**src/rtl/cbus_arbiter.sv**
```systemverilog
// Two-to-one round-robin arbiter sharing the unified memory bus between ibus and dbus.
// One single-beat transaction in flight at a time, with an optional per-transaction watchdog.
module cbus_arbiter #(
  parameter int unsigned TIMEOUT = 255
) (
  input  logic        clk,
  input  logic        rst,
  input  logic        ireq_valid,
  input  logic [63:0] ireq_addr,
  output logic        iresp_addr_ok,
  output logic        iresp_data_ok,
  output logic [31:0] iresp_data,
  input  logic        dreq_valid,
  input  logic [63:0] dreq_addr,
  input  logic [2:0]  dreq_size,
  input  logic [7:0]  dreq_strobe,
  input  logic [63:0] dreq_data,
  output logic        dresp_addr_ok,
  output logic        dresp_data_ok,
  output logic [63:0] dresp_data,
  output logic        creq_valid,
  output logic        creq_is_write,
  output logic [63:0] creq_addr,
  output logic [2:0]  creq_size,
  output logic [7:0]  creq_strobe,
  output logic [63:0] creq_data,
  input  logic        cresp_ok,
  input  logic [63:0] cresp_data,
  output logic        timeout
);

  localparam int unsigned CW = (TIMEOUT == 0) ? 1 : $clog2(TIMEOUT + 1);
  localparam logic [CW-1:0] CNT_FIRE = CW'(TIMEOUT - 1);
  localparam logic [CW-1:0] CNT_MAX  = CW'(TIMEOUT);

  typedef enum logic [1:0] {IDLE, BUSY_I, BUSY_D} state_t;

  state_t        r_state;
  logic          r_last_d;
  logic [CW-1:0] r_cnt;
  logic [63:0]   r_addr;
  logic [63:0]   r_data;
  logic [2:0]    r_size;
  logic [7:0]    r_strobe;

  logic w_idle;
  logic w_busy;
  logic w_grant_i;
  logic w_grant_d;
  logic w_expire;
  logic w_done;

  // Tie goes to whoever was not granted last; r_last_d=0 means ibus went last.
  assign w_idle    = (r_state == IDLE);
  assign w_busy    = !w_idle;
  assign w_grant_i = w_idle && ireq_valid && (!dreq_valid || r_last_d);
  assign w_grant_d = w_idle && dreq_valid && (!ireq_valid || !r_last_d);
  assign w_expire  = (TIMEOUT != 0) && w_busy && !cresp_ok && (r_cnt == CNT_FIRE);
  assign w_done    = w_busy && (cresp_ok || w_expire);

  always_ff @(posedge clk or posedge rst) begin
    if (rst) begin
      r_state  <= IDLE;
      r_last_d <= 1'b0;
      r_cnt    <= '0;
      r_addr   <= '0;
      r_data   <= '0;
      r_size   <= '0;
      r_strobe <= '0;
    end else begin
      case (r_state)
        IDLE: begin
          if (w_grant_i) begin
            r_state  <= BUSY_I;
            r_last_d <= 1'b0;
            r_cnt    <= '0;
            r_addr   <= ireq_addr;
            r_data   <= '0;
            r_size   <= 3'b010;
            r_strobe <= '0;
          end else if (w_grant_d) begin
            r_state  <= BUSY_D;
            r_last_d <= 1'b1;
            r_cnt    <= '0;
            r_addr   <= dreq_addr;
            r_data   <= dreq_data;
            r_size   <= dreq_size;
            r_strobe <= dreq_strobe;
          end
        end
        BUSY_I, BUSY_D: begin
          if (w_done) begin
            r_state <= IDLE;
          end else if ((TIMEOUT != 0) && (r_cnt != CNT_MAX)) begin
            r_cnt <= r_cnt + 1'b1;
          end
        end
        default: r_state <= IDLE;
      endcase
    end
  end

  // Handshake pulses follow the current owner; everything is forced low while reset is held.
  always_comb begin
    iresp_addr_ok = 1'b0;
    iresp_data_ok = 1'b0;
    iresp_data    = '0;
    dresp_addr_ok = 1'b0;
    dresp_data_ok = 1'b0;
    dresp_data    = '0;
    creq_valid    = 1'b0;
    timeout       = 1'b0;
    if (!rst) begin
      iresp_addr_ok = w_grant_i;
      dresp_addr_ok = w_grant_d;
      iresp_data_ok = (r_state == BUSY_I) && w_done;
      dresp_data_ok = (r_state == BUSY_D) && w_done;
      creq_valid    = w_busy;
      timeout       = w_expire;
      if (iresp_data_ok && cresp_ok) begin
        iresp_data = r_addr[2] ? cresp_data[63:32] : cresp_data[31:0];
      end
      if (dresp_data_ok && cresp_ok) begin
        dresp_data = cresp_data;
      end
    end
  end

  assign creq_is_write = |r_strobe;
  assign creq_addr     = r_addr;
  assign creq_size     = r_size;
  assign creq_strobe   = r_strobe;
  assign creq_data     = r_data;

endmodule
```
**config.mk**
```make
export PLATFORM = asap7
export DESIGN_NAME = cbus_arbiter
export DESIGN_NICKNAME = d
export VERILOG_FILES = /design/src/rtl/cbus_arbiter.sv
export SDC_FILE = /design/constraint.sdc
export NUM_CORES = 1
export LEC_CHECK = 0
export BUFFER_PORTS_ARGS = -buffer_cell BUFx2_ASAP7_75t_R
export CAP_MARGIN = 30
export CORE_MARGIN = 2.5
export CORE_UTILIZATION = 30
export CORNER = TC
export CTS_BUF_LIST = BUFx8_ASAP7_75t_R
export CTS_CLUSTER_SIZE = 20
export DETAILED_ROUTE_END_ITERATION = 8
export HOLD_SLACK_MARGIN = 12.0
export PLACE_DENSITY_LB_ADDON = 0.08
export SYNTH_ARGS = -nofsm -noshare
export SYNTH_HDL_FRONTEND = slang
export SYNTH_SLANG_ARGS = --single-unit
```
**constraint.sdc**
```tcl
# times in ps, capacitances in fF
create_clock -name clk -period 1635 [get_ports clk]
set_input_delay 163.5 -clock clk [delete_from_list [all_inputs] [get_ports clk]]
set_output_delay 163.5 -clock clk [all_outputs]
set_load 1 [all_outputs]
```
Yosys cells after proc, flatten, opt, wreduce, memory -nomap -nowiden
Cells that the tools add are included.
- flip-flop bits (word level): 150
- bits in latches: 0
- bits in writable memories: 0
- ROM bits: 0
- input port bits: 272
- output and inout bits: 242
- memories: 0
- add/subtract/negate cells: 1
- multipliers: 0
- divide/modulo/power cells: 0
- order comparisons: 0
- eq/ne operators: 8
- shift-type cells: 0
- multiplexer cells: 30
- bitwise operators: 0
- reduce and logical (&&, ||, !) cells: 27
- operators with widths (operator ; number):
    64-bit two-way mux ; 6
    32-bit two-way mux ; 3
    8-bit two-way mux ; 6
    8-bit case mux with 2 select lines ; 1
    1-bit logical AND ; 11
    8-bit by 1-bit adder with 8-bit output, second input constant ; 1
    8-bit equality test, second input constant ; 1
    1-bit two-way mux ; 8
    8-bit inequality test, second input constant ; 1
    8-bit OR reduction ; 1
    2-bit two-way mux ; 3
    3-bit two-way mux ; 2
    2-bit inequality test, second input constant ; 3
    1-bit logical NOT ; 5
    2-bit case mux with 2 select lines ; 1
    2-bit AND reduction ; 2
    4-bit AND reduction ; 1
    2-bit nonzero test ; 2
    1-bit logical OR ; 3
    3-bit by 1-bit inequality test with 1-bit output, second input constant ; 1
    2-bit by 1-bit equality test with 1-bit output, second input constant ; 1
    2-bit equality test, second input constant ; 1
    2-bit logical NOT ; 1
    2-bit OR reduction ; 1

Depth between registers and ports, before layout
Gate-level depths: netlist (run 1).
- depth in word-level cells: 10
- mapped depth: 7

Least setup slack after synthesis (run 1)
No wires, ideal clock.
- path type: in2out
- start: in rst
- end: out dresp_data[10]
- arrival: 807.9 ps
- data required time: 1471.5 ps
- path slack: 663.6 ps
- stages on the path: 5
- path buffers: 2
- path through: INVx1 -> AND3x1 -> BUFx2 -> BUFx2 -> AND2x2
- word-level cells in the longest chain between the ends: 1
- RTL lines (element ; RTL line ; source):
    start: declaration ; 7 ; input logic rst,
    64-bit two-way mux ; 113 ; if (!rst) begin
    end: declaration ; 20 ; output logic [63:0] dresp_data,
Every way passes these cells.

Worst setup path in the final report (run 1)
- start: reg r_addr[2], in the netlist creq_addr[2]
- end: out iresp_data[13]
- word-level cells in the longest chain between the ends: 3
- RTL lines (element ; RTL line ; source):
    start: declaration ; 41 ; logic [63:0] r_addr;
    start signal: assignment ; 77 ; r_addr <= ireq_addr;
    start signal: assignment ; 85 ; r_addr <= dreq_addr;
    32-bit two-way mux ; 121 ; iresp_data = r_addr[2] ? cresp_data[63:32] : cresp_data[31:0];
    32-bit two-way mux ; 120 ; if (iresp_data_ok && cresp_ok) begin
    32-bit two-way mux ; 113 ;
    end: declaration ; 12 ; output logic [31:0] iresp_data,
Every way passes these cells.

==> results of run 1 <==
[area by class of cell]
type	instances	area share [%]
clock inverters	12	0.594
inverters	154	4.00
repair buffers	522	22.9
multi-input cells	499	30.6
well taps	146	2.51
tie cells	150	3.87
clock buffers	18	1.86
flip-flops and latches	150	33.6
[cells in the final DEF (no fill, tap or decap), types with 2 or more instances in the layout]
cell type and n:
INVx5 2, OR2x2 5, OA211x2 2, OR4x1 6
INVx3 2, AND2x2 131, INVx4 4, BUFx2 513
OAI21x1 4, OAI22x1 2, NOR2x1 68, TIEHIx1 150
OA22x2 64, DFFASRHQNx1 150, INVx1 154, NAND2x1 5
AO22x1 74, BUFx8 18, AOI21x1 2, AO32x1 2
OR3x1 3, BUFx3 6, AND4x1 6, INVx6 2
AO21x1 103, INVx2 2, AND3x1 9, AOI211x1 2
OA21x2 3
[sequential cells by signal, summed over array words and instances, names as in the netlist]
signal / flops
creq_data: 64
creq_strobe: 8
r_cnt: 8
r_state: 2
creq_addr: 64
r_last_d: 1
creq_size: 3
[critical path, delay by kind of cell, from the launching register on]
family                 cells  cell delay (ps)
DFF                        1              147
buffers and inverters      2              171
and+or+nand+nor            1               21
AOI/OAI and AO/OA          1               54
[final timing paths]
check                                    startpoint                        end  slack [ps]  cells after the start
setup reg to reg             r_state[1]$_DFFE_PP0P_  creq_data[19]$_DFFE_PP0P_        1211                      4
max in group asynchronous                       rst  creq_addr[38]$_DFFE_PP0P_        1249                      5
setup / recovery           creq_addr[2]$_DFFE_PP0P_             iresp_data[13]         996                      4
hold / removal             creq_size[1]$_DFFE_PP0P_   creq_size[1]$_DFFE_PP0P_          58                      1
hold reg to reg            creq_size[1]$_DFFE_PP0P_   creq_size[1]$_DFFE_PP0P_          58                      1
min in group asynchronous                       rst  creq_data[27]$_DFFE_PP0P_         118                      2
[kinds of logic after synthesis]
group	share of synthesized area (%)
other	0.0363
xor gates and xnor gates	0.266
and+or+nand+nor	17.4
buffers and inverters	9.69
DFF	47.2
AOI/OAI and AO/OA	25.4
[per-layer routing]
layer | track usage, % | wire [um] | up-vias
M2 | 15.2 | 1420 | 5433
M1 | - | - | 3951
M5 | 5.34 | 512 | 0
M4 | 7.10 | 827 | 288
M3 | 13.5 | 1710 | 726
M6 | 0 | 0 | 0
M7 | 0 | 0 | -
[where the power goes]
part | switching (mW) | total [mW] | internal, mW | leakage (nW)
registers | 0.0294 | 0.195 | 0.166 | 24.7
logic | 0.141 | 0.281 | 0.140 | 92.7
clock network | 0.0425 | 0.0831 | 0.0406 | 5.45
total | 0.213 | 0.560 | 0.346 | 123
[metrics by stage]
step           area (um^2)  cells  utilization [%]
2_1_floorplan          127   1018                -
3_3_place_gp           164   1619             41.7
3_5_place_dp           165   1620             41.8
4_1_cts                169   1650             42.9
5_1_grt                169   1651             43.0
6_report               169   1651             43.0
==> run metrics, run 1 <==
outcome finished clean; top post-synthesis cells by count INVx1 (154), DFFASRHQNx1 (150), AND2x2 (131), AO21x1 (104), AO22x1 (74); TritonCTS clock tree done; worst hold slack 57.8 ps; Final Hold Violating Endpoints 0; Peak VDD IR 1.04 mV; DRC 0; CP max stage delay 150 ps; Initial DRC Count 256; FF+latch area 56.9 um^2; critical path endpoint category output pin; final slew viol count 0; Synth Register Bits 150; Worst-path clk slew 17 ps; final count of negative-setup-slack endpoints 0; CP max-delay cell INVx1; Die Span X 25.0 um; Mapped Cells 869; H-tree levels 4; area leader, netlist DFFASRHQNx1; NumNets Final 1766; crit path kind register to output pin; core box area 394 um^2; Vias/cell 6.30; Fillers 2217; vias post-DR 10400; vias in the first global route 9775; First-pass DRT Iterations 4; Total Wirelength 4.47 mm; share of cells above drive strength 1 50.6%; Multi-input gate area 51.9 um^2; largest net degree at the start of global routing 131; gpl congestion 0.533; die span in y 25.0 um; min-delay worst type register to register; Top FF cell, synth DFFASRHQNx1; Worst EP arrival 476 ps; port bufs 513; Synth Warn # 1; fin crit share 39.1%; RSZ-0062 raised after global routing no; Critical Path RT 1472 ps; ANT cells 0; Root Buffer BUFx8; final antenna-violating net count 0; clock skew 4.70 ps; final setup margin 996 ps; post-route setup TNS 0 ps; Synth top area share 47.2%; Distinct cells, synth 32; Post-Syn Area 120 um^2; Mean Syn Cell Area 0.139 um^2; clk sinks 150; min Tclk post-route 639 ps; largest fanout on the critical path 34; # rows 73; startpoint types register; HPWL reported at the end of detailed placement 3.64 mm; cts repair resizes 0; number of max-cap violations 0; P_leak 123 nW; WL per Instance 2.71 um; P&R area growth vs syn 40.6%; die footprint 627 um^2; ys async rst share 100%; Synth area leaders DFFASRHQNx1 (47%), AND2x2 (9.5%), AO22x1 (8.1%); pwr dens 3300 nW/um^2; Place WS 1034 ps; most common cell in the synthesized netlist INVx1; worst-margin pin slew 259 ps; Max Buffers Root-to-Sink 2; max_slew headroom 19.2%; worst skew pair latency 64 ps; GRT Residual Overflow 0; Post-CTS Setup Inserts 0; Starting Density 30.6%; GRT Overall Usage 8.18%; Fmax achieved 1560 MHz; overall power 560 uW; first-pass GRT wire length 6.24 mm; cells along the critical path INVx1, AO21x1, AND2x2, BUFx2; cts hold-fix bufs 0; sequential area share after synthesis 47.2%; CTS Buf Count 17; Ports 514
Power figures use the tool's default switching activity.
==> run 2, diff against run 1 <==
==> constraint.sdc (replaced) <==
# times in ps, capacitances in fF
create_clock -name clk -period 550 [get_ports clk]
set_input_delay 55 -clock clk [delete_from_list [all_inputs] [get_ports clk]]
set_output_delay 55 -clock clk [all_outputs]
set_load 1 [all_outputs]
==> run 2 against run 1 <==
Net effect: worst hold slack worse by 39 ps; critical path type unchanged; sequential cell count stayed put; clock skew is 0.68 ps higher; first-iteration DRC count is 37% lower; sequential power grew to 2.9 times the previous value; total power grew to 3.0 times the previous value; critical path depth is 2 higher; combinational power grew to 3.0 times the previous value; register-to-register slack worse by 1000 ps; largest cell class unchanged; sequential share of layout area is 1.2 points lower.
==> run metrics, run 2 (same netlist as run 1, synthesis figures left out) <==
Net Sw Frac 38.5%; outcome finished clean; Starting Density 30.6%; DRC 0; largest fanout on the critical path 64; Final Hold Violating Endpoints 0; P&R area growth vs syn 45.7%; final antenna-violating net count 0; Initial DRC Count 162; final cell count without fillers 1727; critical path endpoint category output pin; GRT Overall Usage 8.23%; cts hold-fix bufs 75; min Tclk post-route 436 ps; startpoint types register; fin crit share 79.4%; first-pass GRT wire length 6.31 mm; final slew viol count 0; RSZ-0062 raised after global routing no; Root Buffer BUFx8; Reg-to-Reg End creq_data[20]$_DFFE_PP0P_; TritonCTS clock tree done; Post-CTS Setup Inserts 0; vias post-DR 10900; Buf+Inv Stages, Crit Path 3; NetSw 647 uW; HPWL reported at the end of detailed placement 3.64 mm; CTS Buf Count 17; min-delay worst type primary input to async pin; Multi-input gate area 51.9 um^2; Fmax achieved 2290 MHz; Critical Path RT 495 ps; share of cells above drive strength 1 53.1%; leading cell types in the layout, fill and taps excluded BUFx2 (588), INVx1 (153), DFFASRHQNx1 (150), TIEHIx1 (150), AND2x2 (131); CP max-delay cell DFFASRHQNx1; gpl congestion 0.544; reg2reg path depth 3; H-tree levels 4; GRT Residual Overflow 0; pwr dens 9570 nW/um^2; M4 wire length 775 um; clock power share 15.4%; WL per Instance 2.62 um; port bufs 513; Flop pwr share 34.0%; final count of negative-setup-slack endpoints 0; cts repair resizes 0; Inst Count DP 1620; # rows 73; Max Buffers Root-to-Sink 2; Peak VDD IR 3.14 mV; Comb pwr share 50.5%; vias in the first global route 10000; post-route setup TNS 0 ps; commonest non-fill, non-tap cell in the layout BUFx2; P_int 1.03 mW; NumNets Final 1840; First-pass DRT Iterations 4; Largest delay share family, worst path buffers and inverters; M3 WL post-DR 1.89 mm; worst-margin pin slew 269 ps; Vias/cell 6.30; clock skew 5.38 ps; worst skew pair latency 65 ps; cells along the critical path INVx1, NOR2x1, AND3x1, BUFx3, AND2x2, BUFx2; Worst-path clk slew 19 ps; worst reg-to-reg setup slack 204 ps; largest net degree at the start of global routing 103; Worst EP arrival 381 ps; P_leak 128 nW; max_slew headroom 16.0%; FF+latch area 56.9 um^2; number of max-cap violations 0; Ports 514; die footprint 627 um^2; core box area 394 um^2; ANT cells 0; die span in y 25.0 um; Critical R2R Launch r_state[1]$_DFFE_PP0P_; CP max stage delay 79 ps; Fillers 2135; Die Span X 25.0 um; Total Wirelength 4.52 mm; fin area 175 um^2; placed cell area 165 um^2; wl on M2 1.42 mm; clk sinks 150; crit path kind register to output pin
-- run 2: cell count changes in the layout (fill, tap and decap cells not counted), moves of 2 or more --
cell and change:
CKINVDCx5p33 +2, BUFx6f +3, BUFx3 -2, BUFx2 +75, CKINVDCx6p67 +2
-- run 2: power by group through the flow --
stage          logic, mW  registers [mW]  clock network (mW)
6_report           0.849           0.572               0.259
5_1_grt            0.906           0.580               0.276
4_1_cts            0.864           0.572               0.267
3_5_place_dp       0.851           0.578                   0
3_3_place_gp       0.854           0.578                   0
2_1_floorplan      0.586           0.568                   0
-- run 2: worst max path at each step --
| stage | startpoint | to | slack, ps | depth (start not counted) |
|---|---|---|---|---|
| after global placement | rst | dresp_data[52] | 174 | 6 |
| after detailed placement | rst | iresp_data[10] | 163 | 5 |
| after floorplan | rst | dresp_data[10] | 57 | 5 |
| final | r_state[0]$_DFFE_PP0P_ | dresp_data[4] | 114 | 6 |
| after global routing | r_state[0]$_DFFE_PP0P_ | dresp_data[34] | 91 | 6 |
| after CTS | r_state[0]$_DFFE_PP0P_ | dresp_data[34] | 116 | 6 |
-- run 2: through the flow --
stage                     utilization, %  hold slack (ps)  worst slack, ps  total power [mW]
after global routing                44.5             19.1             91.0              1.76
after detailed placement            41.8             57.6              163              1.43
after CTS                           44.5             19.6              116              1.70
after floorplan                        -             55.2             57.4              1.15
final                               44.5             18.6              114              1.68
after global placement              41.8             57.4              174              1.43
-- run 2: area by class of cell --
| type | instances | area share, % |
|---|---|---|
| tie | 150 | 3.74 |
| inverter | 154 | 3.86 |
| clock buffer | 17 | 1.70 |
| tap | 146 | 2.43 |
| clock inverter | 15 | 1.32 |
| sequential | 150 | 32.4 |
| timing repair buffer | 596 | 25.0 |
| multi-input combinational | 499 | 29.6 |
-- run 2: metal layers --
metal / up-vias / part of all wire, % / global-route usage [%]
M1: 4101 / - / -
M2: 5672 / 31 / 15.2
M3: 799 / 42 / 14.9
M4: 305 / 17 / 6.41
M5: 2 / 9.6 / 4.42
M6: 0 / 0 / 0
M7: - / 0 / 0
==> run 3, diff against run 2 <==
==> constraint.sdc (replaced) <==
# times in ps, capacitances in fF
create_clock -name clk -period 450 [get_ports clk]
set_input_delay 45 -clock clk [delete_from_list [all_inputs] [get_ports clk]]
set_output_delay 45 -clock clk [all_outputs]
set_load 1 [all_outputs]
==> run 3 against run 2 <==
Net effect: sequential share of layout area is 0.61 points lower; sequential cell count stayed put; the flow now finishes with violations (max-slew violations); final cell count is 2.6% higher; register-to-register slack worse by 94 ps; largest power group unchanged; non-clock buffer count is 45 higher; utilization is 0.86 points higher; clock skew is 0.34 ps lower.
==> run metrics, run 3 (same netlist as run 1, synthesis figures left out) <==
Largest delay share family, worst path buffers and inverters; GRT Residual Overflow 0; gpl congestion 0.559; CP max-delay cell DFFASRHQNx1; P&R area growth vs syn 48.5%; post-route setup TNS 0 ps; Peak VDD IR 3.71 mV; fin area 179 um^2; vias in the first global route 10200; Worst EP arrival 367 ps; Total Wirelength 4.53 mm; min-delay worst type primary input to async pin; Layout Utilization 45.4%; GRT Overall Usage 8.23%; Worst-path clk slew 19 ps; Fmax achieved 2430 MHz; Max Buffers Root-to-Sink 2; wl on M2 1.46 mm; overall power 2.07 mW; core box area 394 um^2; critical path endpoint category output pin; Critical Path RT 405 ps; clock skew 5.05 ps; min Tclk post-route 412 ps; cells along the critical path INVx1, NOR2x1, AND3x1, BUFx3, AND2x2, BUFx2; placed cell area 165 um^2; largest fanout on the critical path 64; RSZ-0062 raised after global routing no; First-pass DRT Iterations 3; ANT cells 0; crit path kind register to output pin; NumNets Final 1885; Final Hold Violating Endpoints 0; worst skew pair latency 65 ps; TritonCTS clock tree done; Ports 514; HPWL reported at the end of detailed placement 3.61 mm; # rows 73; M3 WL post-DR 1.84 mm; P_leak 132 nW; final count of negative-setup-slack endpoints 0; Buf+Inv Stages, Crit Path 3; number of max-cap violations 0; Vias/cell 6.14; final antenna-violating net count 0; clk sinks 150; largest net degree at the start of global routing 155; max_slew headroom -12.9%; M4 wire length 742 um; outcome finished with violations; die footprint 627 um^2; startpoint types register; WL per Instance 2.56 um; port bufs 513; leading cell types in the layout, fill and taps excluded BUFx2 (628), INVx1 (153), DFFASRHQNx1 (150), TIEHIx1 (150), AND2x2 (131); share of cells above drive strength 1 54.4%; Initial DRC Count 209; Die Span X 25.0 um; vias post-DR 10900; fin crit share 91.6%; final slew viol count 34; Starting Density 30.6%; DRC 0; pwr dens 11600 nW/um^2; commonest non-fill, non-tap cell in the layout BUFx2; Root Buffer BUFx8; CP max stage delay 79 ps; H-tree levels 4; first-pass GRT wire length 6.35 mm; Post-CTS Setup Inserts 0; die span in y 25.0 um; CTS Buf Count 17; worst-margin pin slew 361 ps; failing checks max-slew violations
-- run 3: cell types whose count changed in the layout (fill, tap and decap cells not counted), moves of 2 or more --
cell / before / now
INVx6: 1 / 5
BUFx6f: 4 / 1
BUFx10: 0 / 2
BUFx2: 588 / 628
BUFx3: 4 / 9
INVx4: 5 / 2
-- run 3: area by class of cell --
| cell class | instances | area [um^2] |
|---|---|---|
| Clock inverter | 15 | 1.92 |
| Multi-Input combinational cell | 499 | 51.9 |
| Tie cell | 150 | 6.56 |
| Inverter | 154 | 6.78 |
| Clock buffer | 17 | 2.97 |
| Sequential cell | 150 | 56.9 |
| Timing Repair Buffer | 641 | 47.6 |
| Tap cell | 146 | 4.26 |
| Fill cell | 2191 | 215 |
-- run 3: worst reg2reg max path, delay by kind of cell (launching register included) --
family                 cells  stage delay [ps]
buffers and inverters      2               95
flip-flops                 1               88
AO/OA/AOI/OAI              2               80
AND/OR/NAND/NOR            1               60
-- run 3: worst paths after layout --
path	startpoint	end	slack, ps	depth (start not counted)
setup / recovery	r_state[0]$_DFFE_PP0P_	dresp_data[7]	38	6
hold / removal	rst	r_cnt[1]$_DFFE_PP0P_	12	3
setup reg to reg	r_state[1]$_DFFE_PP0P_	creq_addr[4]$_DFFE_PP0P_	110	5
hold reg to reg	creq_size[1]$_DFFE_PP0P_	creq_size[1]$_DFFE_PP0P_	58	1
max in group asynchronous	rst	creq_addr[8]$_DFFE_PP0P_	311	3
min in group clk	dreq_data[15]	creq_data[15]$_DFFE_PP0P_	16	3
-- run 3: what timing repair did --
action,in CTS,in global routing
hold buffers,104,11
gates resized for setup,0,0
endpoints found under the hold margin,75,11
-- run 3: metal layers --
metal / up-vias / global-route usage, % / share of wire, %
M5: 0 / 4.91 / 11
M7: - / 0 / 0
M6: 0 / 0 / 0
M4: 291 / 6.35 / 16
M1: 4191 / - / -
M3: 738 / 14.4 / 41
M2: 5664 / 15.4 / 32
-- run 3: power by group --
group,internal [mW],switching (mW),total (mW)
Clock,0.148,0.174,0.322
Combinational,0.525,0.529,1.05
Sequential,0.602,0.0948,0.697
-- run 3: through the flow --
step                      setup WS (ps)  cells  hold slack [ps]
after floorplan                    64.4   1018             50.7
after global placement              120   1624             57.1
after detailed placement            114   1624             57.4
after CTS                          37.7   1760             12.0
after global routing               18.0   1772             12.1
final                              38.0   1772             12.3
